### src/rtl/digit_serial_adder.sv
// -----------------------------------------------------------------------------
// digit_serial_adder
//
// Adds two WIDTH-bit operands plus a carry-in, two bits (one digit) per clock,
// LSB digit first. Each digit is added through a 32-entry lookup table indexed
// by {a_digit, b_digit, carry}. A request is accepted in IDLE and the block
// spends N = WIDTH/2 cycles in RUN. It then spends one cycle in DONE, where the
// registered result is valid and done pulses.
//
// Parameters
//   WIDTH  operand width in bits; must be even and at least 2
//
// Ports
//   clk    clock; all state changes on the rising edge
//   rst_n  asynchronous active-low reset
//   start  request a new addition (ignored outside IDLE)
//   a, b   operands, captured on the accepting edge
//   cin    carry-in, captured on the accepting edge
//   busy   high while digits are being processed (RUN)
//   done   one-cycle pulse marking a valid result (DONE)
//   sum    registered result, low WIDTH bits
//   cout   registered final carry
//   ovf    registered two's-complement overflow
//          (present only when DIGIT_SERIAL_OVF_EN is defined)
//
// Configuration
//   DIGIT_SERIAL_OVF_EN  adds the ovf output and its logic
// -----------------------------------------------------------------------------
module digit_serial_adder #(
    parameter int unsigned WIDTH = 8
) (
    input  logic             clk,
    input  logic             rst_n,
    input  logic             start,
    input  logic [WIDTH-1:0] a,
    input  logic [WIDTH-1:0] b,
    input  logic             cin,
    output logic             busy,
    output logic             done,
    output logic [WIDTH-1:0] sum,
    output logic             cout
`ifdef DIGIT_SERIAL_OVF_EN
    ,
    output logic             ovf
`endif
);

    localparam int unsigned N    = WIDTH / 2;
    localparam int unsigned CntW = (N > 1) ? $clog2(N) : 1;

    if ((WIDTH < 2) || ((WIDTH % 2) != 0)) begin : g_bad_width
        $error("digit_serial_adder: WIDTH must be even and at least 2");
    end

    typedef enum logic [1:0] {
        StIdle,
        StRun,
        StDone
    } state_e;

    state_e state_q, state_d;

    // Working copies of the operands, so later input changes cannot disturb
    // an operation in progress.
    logic [WIDTH-1:0] a_q, a_d;
    logic [WIDTH-1:0] b_q, b_d;
    logic [WIDTH-1:0] wsum_q, wsum_d;
    logic [CntW-1:0]  cnt_q, cnt_d;
    logic             carry_q, carry_d;

    // Result registers; these only change on entry to DONE.
    logic [WIDTH-1:0] sum_q, sum_d;
    logic             cout_q, cout_d;

    logic [1:0]       a_dig, b_dig;
    logic [2:0]       lut_out;
    logic             last_digit;
    logic [WIDTH-1:0] wsum_upd;

    // 2-bit digit add with carry: index {a_digit, b_digit, carry_in},
    // entry {carry_out, sum_digit}.
    function automatic logic [2:0] digit_lut(input logic [4:0] idx);
        logic [2:0] r;
        unique case (idx)
            5'd0:  r = 3'd0;
            5'd1:  r = 3'd1;
            5'd2:  r = 3'd1;
            5'd3:  r = 3'd2;
            5'd4:  r = 3'd2;
            5'd5:  r = 3'd3;
            5'd6:  r = 3'd3;
            5'd7:  r = 3'd4;
            5'd8:  r = 3'd1;
            5'd9:  r = 3'd2;
            5'd10: r = 3'd2;
            5'd11: r = 3'd3;
            5'd12: r = 3'd3;
            5'd13: r = 3'd4;
            5'd14: r = 3'd4;
            5'd15: r = 3'd5;
            5'd16: r = 3'd2;
            5'd17: r = 3'd3;
            5'd18: r = 3'd3;
            5'd19: r = 3'd4;
            5'd20: r = 3'd4;
            5'd21: r = 3'd5;
            5'd22: r = 3'd5;
            5'd23: r = 3'd6;
            5'd24: r = 3'd3;
            5'd25: r = 3'd4;
            5'd26: r = 3'd4;
            5'd27: r = 3'd5;
            5'd28: r = 3'd5;
            5'd29: r = 3'd6;
            5'd30: r = 3'd6;
            5'd31: r = 3'd7;
        endcase
        return r;
    endfunction

    // -------------------------------------------------------------------------
    // Digit datapath
    // -------------------------------------------------------------------------
    always_comb begin
        a_dig      = a_q[{cnt_q, 1'b0} +: 2];
        b_dig      = b_q[{cnt_q, 1'b0} +: 2];
        lut_out    = digit_lut({a_dig, b_dig, carry_q});
        last_digit = (cnt_q == CntW'(N - 1));

        wsum_upd                    = wsum_q;
        wsum_upd[{cnt_q, 1'b0} +: 2] = lut_out[1:0];
    end

    // -------------------------------------------------------------------------
    // FSM: state register
    // -------------------------------------------------------------------------
    always_ff @(posedge clk or negedge rst_n) begin
        if (!rst_n) begin
            state_q <= StIdle;
        end else begin
            state_q <= state_d;
        end
    end

    // -------------------------------------------------------------------------
    // FSM: next-state logic
    // -------------------------------------------------------------------------
    always_comb begin
        state_d = state_q;
        unique case (state_q)
            StIdle: begin
                if (start) begin
                    state_d = StRun;
                end
            end
            StRun: begin
                if (last_digit) begin
                    state_d = StDone;
                end
            end
            StDone: begin
                state_d = StIdle;
            end
            default: begin
                state_d = StIdle;
            end
        endcase
    end

    // -------------------------------------------------------------------------
    // FSM: outputs
    // -------------------------------------------------------------------------
    always_comb begin
        busy = 1'b0;
        done = 1'b0;
        unique case (state_q)
            StRun:   busy = 1'b1;
            StDone:  done = 1'b1;
            default: begin
                busy = 1'b0;
                done = 1'b0;
            end
        endcase
    end

    // -------------------------------------------------------------------------
    // Working and result register next-state
    // -------------------------------------------------------------------------
    always_comb begin
        a_d     = a_q;
        b_d     = b_q;
        wsum_d  = wsum_q;
        cnt_d   = cnt_q;
        carry_d = carry_q;
        sum_d   = sum_q;
        cout_d  = cout_q;

        if ((state_q == StIdle) && start) begin
            a_d     = a;
            b_d     = b;
            wsum_d  = '0;
            cnt_d   = '0;
            carry_d = cin;
        end else if (state_q == StRun) begin
            wsum_d  = wsum_upd;
            carry_d = lut_out[2];
            if (last_digit) begin
                // Park the counter at zero rather than letting it wrap.
                cnt_d  = '0;
                sum_d  = wsum_upd;
                cout_d = lut_out[2];
            end else begin
                cnt_d = cnt_q + 1'b1;
            end
        end
    end

    always_ff @(posedge clk or negedge rst_n) begin
        if (!rst_n) begin
            a_q     <= '0;
            b_q     <= '0;
            wsum_q  <= '0;
            cnt_q   <= '0;
            carry_q <= 1'b0;
            sum_q   <= '0;
            cout_q  <= 1'b0;
        end else begin
            a_q     <= a_d;
            b_q     <= b_d;
            wsum_q  <= wsum_d;
            cnt_q   <= cnt_d;
            carry_q <= carry_d;
            sum_q   <= sum_d;
            cout_q  <= cout_d;
        end
    end

    assign sum  = sum_q;
    assign cout = cout_q;

`ifdef DIGIT_SERIAL_OVF_EN
    // Signed overflow = carry into MSB XOR carry out of MSB. The carry into
    // the MSB is recovered from the MSB sum bit: sum = a ^ b ^ carry_in.
    logic ovf_q, ovf_d;
    logic msb_cin;

    always_comb begin
        msb_cin = a_dig[1] ^ b_dig[1] ^ lut_out[1];
        ovf_d   = ovf_q;
        if ((state_q == StRun) && last_digit) begin
            ovf_d = msb_cin ^ lut_out[2];
        end
    end

    always_ff @(posedge clk or negedge rst_n) begin
        if (!rst_n) begin
            ovf_q <= 1'b0;
        end else begin
            ovf_q <= ovf_d;
        end
    end

    assign ovf = ovf_q;
`endif

endmodule

### config.mk
export PLATFORM = asap7
export DESIGN_NAME = digit_serial_adder
export DESIGN_NICKNAME = d
export VERILOG_FILES = /design/src/rtl/digit_serial_adder.sv
export SDC_FILE = /design/constraint.sdc
export NUM_CORES = 1
export LEC_CHECK = 0
export BUFFER_PORTS_ARGS = -buffer_cell BUFx2_ASAP7_75t_R
export CORE_MARGIN = 3
export CORE_UTILIZATION = 35
export CORNER = TC
export DETAILED_ROUTE_END_ITERATION = 6
export SYNTH_ARGS = -nofsm -noshare
export SYNTH_HDL_FRONTEND = slang
export SYNTH_SLANG_ARGS = --single-unit
### constraint.sdc
# times in ps, capacitances in fF
create_clock -name clk -period 460 [get_ports clk]
set_clock_uncertainty 15 [all_clocks]
set_input_delay 92 -clock clk [delete_from_list [all_inputs] [get_ports clk]]
set_output_delay 92 -clock clk [all_outputs]
set_load 1 [all_outputs]
==> flow_metrics.py, run 1 <==
metrics = {
    "detailed_routing": {
        "vias_per_cell": 5.365,
        "drc_errors": 0,
        "drtIter0Drc": 65,
        "antenna_left": 0,
        "postRouteWirelength_um": 487,
        "wl_per_cell_um": 1.602,
        "dr_total_vias": 1631,
        "firstDrtPassIters": 4,
    },
    "setup_path": {
        "worstSetupPathType": "reg2reg",
        "cp_data_arrival_time_ps": 417,
        "required_ps": 478,
        "cp_max_fo": 16,
        "cp-start-kind": "flip-flop",
        "crit_start": "cnt_q[1]$_DFFE_PN0P_",
        "worstReg2RegStart": "cnt_q[1]$_DFFE_PN0P_",
        "end_kind": "flip-flop",
    },
    "timing": {
        "fin_setup_tns_ps": 0,
        "holdWs_ps": 38.78,
        "hold_viol": 0,
        "drv_slew": 0,
        "fin_crit_ps": 398.3,
        "max_slew_margin_pct": 49.84,
        "setup-violations-final": 0,
        "fmax_ghz": 2.511,
        "rsz0062_at_grt": "no",
        "min_period_over_period_pct": 86.58,
        "worst_pin_slew_ps": 160.5,
    },
    "pwr": {
        "internal_power_mw": 0.3050,
        "swShare_pct": 40.83,
        "power_frac_comb_pct": 53.8,
        "power_frac_seq_pct": 36.1,
        "power.density_nw_per_um2": 16280,
        "irDropWorstVdd_uv": 3230,
        "p_sw_mw": 0.2105,
        "p_leak_nw": 18.44,
        "p_clk_share_pct": 10.1,
    },
    "synth": {
        "ys_seq_area_share_pct": 52.61,
        "yosysTopAreaCell": "DFFASRHQNx1",
        "synth_cells": 175,
        "synth_area_leaders": "DFFASRHQNx1, AO21x1, NOR2x1",
        "synth_top_area_share_pct": 52.61,
        "synth_warnings": 1,
        "ys_types": 22,
        "avgSynthCellArea_um2": 0.1482,
        "ys_ff_latch": 36,
        "syn_area_um2": 25.94,
    },
    "final_layout": {
        "diodes": 0,
        "layout.nets": 265,
        "nFillCells": 394,
        "final_cell_mix": "BUFx2, DFFASRHQNx1, TIEHIx1",
        "final_common_cell": "BUFx2",
        "area_growth_pct": 22.09,
        "drive_gt1_share_pct": 26.23,
    },
    "clock_network": {
        "cts-root-buf": "BUFx2",
        "cts_resized": 0,
        "clk_pin_slew_worst_paths_ps": 33,
        "cts_tree": "done",
        "clock_latency_ps": 52,
        "hold_buffers": 0,
        "cts-htree-levels": 2,
        "cts_made_buffers": 5,
        "cts_buffer_depth": 2,
        "clock_sinks": 36,
        "postCtsSetupBuffers": 0,
    },
    "min_path": {
        "hp-class": "in2reg",
        "hold_start": "b[7]",
    },
    "floorplanning": {
        "core_area_um2": 69.11,
        "die_h_um": 14.61,
        "rows": 30,
        "start_util_pct": 37.53,
        "dieArea_um2": 213.4,
        "io_pins": 31,
        "chipWidth_um": 14.61,
    },
    "run_status": {
        "status": "finished, final reports clean",
    },
    "global_route": {
        "grt_pass1_vias": 1551,
        "grt_max_degree": 37,
        "grt.overflow.total": 0,
        "grt_use_total_pct": 2.873,
        "grt_pass1_wl_um": 779,
    },
    "place": {
        "place.gp.congestion": 0.5268,
        "dp_hpwl_um": 369.2,
        "numPortBuffers": 30,
    },
    "run": {
        "drv_cap": 0,
    },
}
sequential cells by signal (all words and copies together) (netlist names):
signal   count
a_q          8
b_q          8
sum          8
wsum_q       6
cnt_q        2
state_q      2
carry_q      1
cout         1
routing by layer:
metal	track usage (%)	share of wire, %	wire, µm	up-vias
M5	1.034	3.1	15	0
M1	-	-	-	655
M6	0	0	0	0
M7	0	0	0	-
M4	2.444	14	66	10
M3	4.533	41	200	61
M2	6.265	42	204	905
power groups by stage:
stage / combinational [mW] / sequential [mW] / clock (mW)
finish: 0.278 / 0.186 / 0.0521
floorplan: 0.241 / 0.186 / 0
detailed placement: 0.280 / 0.189 / 0
global route: 0.296 / 0.189 / 0.0564
global placement: 0.279 / 0.189 / 0
CTS: 0.281 / 0.186 / 0.0532
metrics by stage:
| step | util [%] | instance area (µm²) | std cells | total power, mW | setup WS [ps] |
|---|---|---|---|---|---|
| final | 45.82 | 31.67 | 304 | 0.5155 | 61.71 |
| after global routing | 45.82 | 31.67 | 304 | 0.5408 | 45.72 |
| after CTS | 45.82 | 31.67 | 304 | 0.5206 | 60.54 |
| after detailed placement | 44.83 | 30.98 | 296 | 0.4697 | 62.89 |
| after global placement | 44.83 | 30.98 | 296 | 0.4679 | 68.24 |
| after floorplan | - | 27.47 | 210 | 0.4274 | 56.42 |
worst paths after layout:
check                                         to  slack, ps  depth (start not counted)
setup reg to reg           wsum_q[3]$_DFFE_PN0P_         62                          9
min in group asynchronous     sum[4]$_DFFE_PN0P_         48                          1
hold reg to reg            wsum_q[5]$_DFFE_PN0P_         43                          1
max in group asynchronous     a_q[3]$_DFFE_PN0P_        346                          1
hold / removal                b_q[7]$_DFFE_PN0P_         39                          2
setup / recovery           wsum_q[3]$_DFFE_PN0P_         62                          9
cell type report:
class	count	area [µm²]	share of cell area, %
timing repair buffer	34	2.537	8.011
clock buffer	8	0.6853	2.164
multi-input combinational	103	10.10	31.91
inverter	27	1.371	4.328
tap	60	1.750	5.525
tie	36	1.575	4.972
sequential	36	13.65	43.09
kinds of logic after synthesis:
family          count (synthesis)  synth area share, %
compound gates                 54                21.08
simple gates                   47                16.30
other cells                     1               0.1686
buf+inv                        35                8.263
flops                          36                52.61
fa+ha+maj                       2                1.574
critical path: stages (launching register included):
cell and delay, ps:
DFFASRHQNx1 65, BUFx3 38, NAND2x1 12, OA211x2 36, AO21x1 28, FAx1 24, INVx1 17, FAx1 81
OR3x1 48, OAI22x1 14
Yosys cell counts:
cell / count
OAI22x1: 5
OA21x2: 11
NAND2x1: 15
INVx6: 2
BUFx12f: 1
AOI21x1: 3
AND3x1: 2
NOR2x1: 24
AO21x1: 28
AO32x1: 2
OR3x1: 2
OA211x2: 4
FAx1: 2
AND2x2: 1
DFFASRHQNx1: 36
BUFx2: 7
TIEHIx1: 1
OAI21x1: 1
INVx4: 1
INVx1: 24
OR2x2: 1
NAND2x2: 2
(Power assumes the default switching activity.)
==> inputs of run 2 (changes only) <==
==> constraint.sdc (replaced) <==
# times in ps, capacitances in fF
create_clock -name clk -period 350 [get_ports clk]
set_clock_uncertainty 15 [all_clocks]
set_input_delay 70 -clock clk [delete_from_list [all_inputs] [get_ports clk]]
set_output_delay 70 -clock clk [all_outputs]
set_load 1 [all_outputs]
==> flow_metrics.py, run 2 (synthesis gave the netlist of run 1 again) <==
metrics = {
    "timing": {
        "fmax_ghz": 2.691,
        "max_slew_margin_pct": 51.47,
        "holdWs_ps": 17.99,
        "fin_crit_ps": 371.6,
        "fin_setup_tns_ps": -70.86,
        "worst_pin_slew_ps": 155.3,
        "rsz0062_at_grt": "yes",
        "drv_slew": 0,
        "min_period_over_period_pct": 106.2,
        "worst_slack_ps": -21.55,
        "setup-violations-final": 4,
        "hold_viol": 0,
    },
    "detailed_routing": {
        "drc_errors": 0,
        "drtIter0Drc": 35,
        "postRouteWirelength_um": 494,
        "wl_per_cell_um": 1.558,
        "vias_per_cell": 5.278,
        "antenna_left": 0,
        "firstDrtPassIters": 4,
        "dr_total_vias": 1673,
    },
    "setup_path": {
        "reg2reg_slack_ps": -22,
        "cp_data_arrival_time_ps": 390,
        "required_ps": 368,
        "cp_slowest_cell": "DFFASRHQNx1",
        "cp_cell_sequence": "BUFx6f, NAND2x1, OA211x2, AO21x1, FAx1, INVx1, FAx1, BUFx3, OR3x1, OAI22x1",
        "worstSetupPathType": "reg2reg",
        "cp-start-kind": "flip-flop",
        "reg2reg_depth": 10,
        "timing.rr.end": "wsum_q[3]$_DFFE_PN0P_",
        "cp_max_fo": 11,
        "end_kind": "flip-flop",
        "crit_path_frequent_cell": "FAx1",
        "path_buf_inv": 3,
        "cpLargestDelayFamily": "adder cells",
        "worstReg2RegStart": "cnt_q[1]$_DFFE_PN0P_",
        "max_stage_delay_ps": 68,
    },
    "clock_network": {
        "clk_pin_slew_worst_paths_ps": 33,
        "cts_resized": 0,
        "cts-htree-levels": 2,
        "cts_buffer_depth": 2,
        "clock_latency_ps": 51,
        "cts_made_buffers": 5,
        "cts_tree": "done",
        "cts-root-buf": "BUFx2",
        "clock_sinks": 36,
    },
    "floorplanning": {
        "chipWidth_um": 14.61,
        "dieArea_um2": 213.4,
        "die_h_um": 14.61,
        "core_area_um2": 69.11,
        "start_util_pct": 37.53,
        "rows": 30,
        "io_pins": 31,
    },
    "pwr": {
        "power.density_nw_per_um2": 22640,
        "p_leak_nw": 20.04,
        "irDropWorstVdd_uv": 5264,
    },
    "global_route": {
        "grt_pass1_wl_um": 813,
        "grt_max_degree": 37,
        "grt_use_total_pct": 2.980,
        "grt.overflow.total": 0,
        "grt_pass1_vias": 1618,
    },
    "place": {
        "dp_hpwl_um": 387.4,
        "numPortBuffers": 30,
        "place.gp.congestion": 0.5255,
    },
    "min_path": {
        "min_to": "b_q[2]$_DFFE_PN0P_",
        "hp-class": "in2reg",
        "hold_start": "b[2]",
        "min_path_cells": 2,
    },
    "run": {
        "drv_cap": 0,
    },
    "final_layout": {
        "drive_gt1_share_pct": 30.35,
        "final_cell_mix": "BUFx2, DFFASRHQNx1, TIEHIx1",
        "final_common_cell": "BUFx2",
        "ff_latch_area_um2": 13.65,
        "multiInputGateArea_um2": 10.10,
        "nFillCells": 386,
        "diodes": 0,
        "layout.nets": 278,
        "area_growth_pct": 26.76,
    },
    "run_status": {
        "violations": "negative setup slack",
        "status": "finished, violations left",
    },
}
==> run 2: cell types whose count changed in the layout (fill, tap and decap cells not counted), sizes merged <==
cell	delta
BUF	+13
==> run 2: timing repair <==
action,CTS,global route
pin swaps,1,1
hold endpoints to repair,0,0
endpoints found under the setup margin,6,4
setup buffers,3,0
hold buffers,0,0
==> run 2: worst max-delay path by stage <==
stage                               from                     to  slack [ps]  cells after the start
detailed placement  cnt_q[1]$_DFFE_PN0P_  wsum_q[3]$_DFFE_PN0P_         -35                      9
global placement    cnt_q[1]$_DFFE_PN0P_  wsum_q[3]$_DFFE_PN0P_         -33                      9
finish              cnt_q[1]$_DFFE_PN0P_  wsum_q[3]$_DFFE_PN0P_         -22                     10
floorplan           cnt_q[1]$_DFFE_PN0P_  wsum_q[3]$_DFFE_PN0P_         -46                      9
global route        cnt_q[1]$_DFFE_PN0P_  wsum_q[5]$_DFFE_PN0P_         -39                     10
CTS                 cnt_q[1]$_DFFE_PN0P_  wsum_q[5]$_DFFE_PN0P_         -23                     10
==> run 2: metrics by stage <==
step	instance area, µm²	std cells	setup slack (ps)	util [%]	power, mW
final	32.88	317	-21.55	47.57	0.7444
after global routing	32.88	317	-39.48	47.57	0.7813
after CTS	32.88	317	-23.05	47.57	0.7520
after detailed placement	31.93	306	-35.45	46.20	0.6548
after global placement	31.93	306	-33.16	46.20	0.6526
after floorplan	27.59	210	-45.61	-	0.5657
==> run 2: metal layers <==
layer	global-route usage [%]	up-vias	wire, µm
M2	6.468	910	199
M1	-	681	-
M3	4.715	65	202
M7	0	-	0
M5	1.053	0	19
M6	0	0	0
M4	2.574	17	72
==> run 2: layout make-up <==
cell class / instances / area share, %
clock buffers: 8 / 2.084
multi-input cells: 103 / 30.73
well taps: 60 / 5.322
tie cells: 36 / 4.789
repair buffers: 47 / 11.35
flip-flops and latches: 36 / 41.51
inverters: 27 / 4.213
==> run 2: report_power, final <==
group	switching (mW)	internal, mW	total, mW	leakage (nW)
clock network	0.0387	0.0296	0.0683	0.716
registers	0.0414	0.202	0.244	6.12
logic	0.210	0.222	0.433	13.2
total	0.290	0.454	0.744	20.0
==> inputs of run 3 (changes only) <==
--- a/config.mk
+++ b/config.mk
@@ -7,9 +7,11 @@
 export LEC_CHECK = 0
 export BUFFER_PORTS_ARGS = -buffer_cell BUFx2_ASAP7_75t_R
 export CORE_MARGIN = 3
-export CORE_UTILIZATION = 35
+export CORE_UTILIZATION = 51
 export CORNER = TC
 export DETAILED_ROUTE_END_ITERATION = 6
+export PLACE_DENSITY = 0.77
+export SKIP_CTS_REPAIR_TIMING = 1
 export SYNTH_ARGS = -nofsm -noshare
 export SYNTH_HDL_FRONTEND = slang
 export SYNTH_SLANG_ARGS = --single-unit
==> flow_metrics.py, run 3 (synthesis gave the netlist of run 1 again) <==
metrics = {
    "clock_network": {
        "cts_tree": "done",
        "clock_sinks": 36,
        "clk_pin_slew_worst_paths_ps": 32,
        "cts-htree-levels": 2,
        "cts_made_buffers": 5,
        "cts-root-buf": "BUFx2",
        "clock_latency_ps": 52,
        "cts_buffer_depth": 2,
    },
    "timing": {
        "worst_slack_ps": -19.11,
        "max_slew_margin_pct": 51.77,
        "setup-violations-final": 4,
        "fin_crit_ps": 369.1,
        "fin_setup_tns_ps": -60.53,
        "hold_viol": 0,
        "min_period_over_period_pct": 105.5,
        "worst_pin_slew_ps": 154.3,
        "rsz0062_at_grt": "yes",
        "fmax_ghz": 2.709,
        "drv_slew": 0,
    },
    "min_path": {
        "min_to": "b_q[3]$_DFFE_PN0P_",
        "hp-class": "in2reg",
        "min_path_cells": 2,
        "hold_start": "b[3]",
    },
    "setup_path": {
        "end_kind": "flip-flop",
        "path_buf_inv": 3,
        "cp_data_arrival_time_ps": 386,
        "cpLargestDelayFamily": "adder cells",
        "cp_cell_sequence": "BUFx6f, NAND2x1, OA211x2, AO21x1, FAx1, INVx1, FAx1, BUFx3, OR3x1, OAI22x1",
        "crit_path_frequent_cell": "FAx1",
        "timing.rr.end": "wsum_q[3]$_DFFE_PN0P_",
        "reg2reg_depth": 10,
        "required_ps": 367,
        "max_stage_delay_ps": 67,
        "cp-start-kind": "flip-flop",
        "worstReg2RegStart": "cnt_q[1]$_DFFE_PN0P_",
        "reg2reg_slack_ps": -19,
        "worstSetupPathType": "reg2reg",
        "cp_slowest_cell": "DFFASRHQNx1",
        "cp_max_fo": 10,
    },
    "global_route": {
        "grt_use_m3_pct": 5.612,
        "grt_pass1_wl_um": 730,
        "grt_use_total_pct": 3.263,
        "busiest_layer": "M2",
        "grt_max_degree": 37,
        "grt.overflow.total": 0,
        "grt_use_m2_pct": 6.710,
        "use_m4_pct": 2.563,
        "grt_pass1_vias": 1556,
    },
    "place": {
        "place.gp.congestion": 0.5011,
        "dp_hpwl_um": 364.6,
        "numPortBuffers": 30,
        "place_ws_ps": -32.24,
        "placed_area_um2": 31.64,
    },
    "detailed_routing": {
        "postRouteWirelength_um": 452,
        "dr_total_vias": 1641,
        "drtIter0Drc": 60,
        "antenna_left": 0,
        "vias_per_cell": 5.363,
        "firstDrtPassIters": 3,
        "drc_errors": 0,
        "wl_per_cell_um": 1.477,
    },
    "final_layout": {
        "area_growth_pct": 25.29,
        "final_cell_mix": "BUFx2, DFFASRHQNx1, TIEHIx1",
        "diodes": 0,
        "final_common_cell": "BUFx2",
        "finalInstanceArea_um2": 32.50,
        "layout.nets": 277,
        "utilization_pct": 68.06,
        "drive_gt1_share_pct": 30.08,
    },
    "pwr": {
        "power.total_mw": 0.7358,
        "power.density_nw_per_um2": 22640,
        "irDropWorstVdd_uv": 5612,
        "p_leak_nw": 19.89,
    },
    "floorplanning": {
        "die_h_um": 13.13,
        "io_pins": 31,
        "start_util_pct": 54.32,
        "chipWidth_um": 13.13,
        "core_area_um2": 47.75,
        "rows": 25,
        "dieArea_um2": 172.4,
    },
    "run": {
        "drv_cap": 0,
    },
    "run_status": {
        "violations": "negative setup slack",
        "status": "finished, violations left",
    },
}
run 3: report_power, final:
part / switching [mW] / internal, mW / total (mW)
clock: 0.0371 / 0.0296 / 0.0667
combinational: 0.208 / 0.218 / 0.426
sequential: 0.0414 / 0.202 / 0.244
total: 0.286 / 0.450 / 0.736
run 3: final cells by class:
type                            instances  area (µm²)
Sequential cell                        36       13.65
Inverter                               27       1.385
Clock buffer                            8      0.6853
Timing Repair Buffer                   46       3.645
Multi-Input combinational cell        103       10.10
Tap cell                               50       1.458
Fill cell                             274       15.25
Tie cell                               36       1.575
run 3: how the worst max path moves through the flow:
stage / from / to / cells past startpoint
finish: cnt_q[1]$_DFFE_PN0P_ / wsum_q[3]$_DFFE_PN0P_ / 10
global route: cnt_q[1]$_DFFE_PN0P_ / wsum_q[3]$_DFFE_PN0P_ / 10
CTS: cnt_q[1]$_DFFE_PN0P_ / sum[7]$_DFFE_PN0P_ / 10
detailed placement: cnt_q[1]$_DFFE_PN0P_ / wsum_q[5]$_DFFE_PN0P_ / 9
global placement: cnt_q[1]$_DFFE_PN0P_ / wsum_q[5]$_DFFE_PN0P_ / 9
floorplan: cnt_q[1]$_DFFE_PN0P_ / wsum_q[3]$_DFFE_PN0P_ / 9
run 3: stage by stage:
step / hold WS (ps) / instances
after floorplan: 33.84 / 210
after global placement: 44.65 / 296
after detailed placement: 44.71 / 296
after CTS: 17.53 / 304
after global routing: 14.64 / 306
final: 18.01 / 306
run 3: metal layers:
layer / up-vias / wire length (µm)
M2: 876 / 172
M1: 679 / -
M3: 73 / 196
M6: 0 / 0
M4: 13 / 62
M7: - / 0
M5: 0 / 20
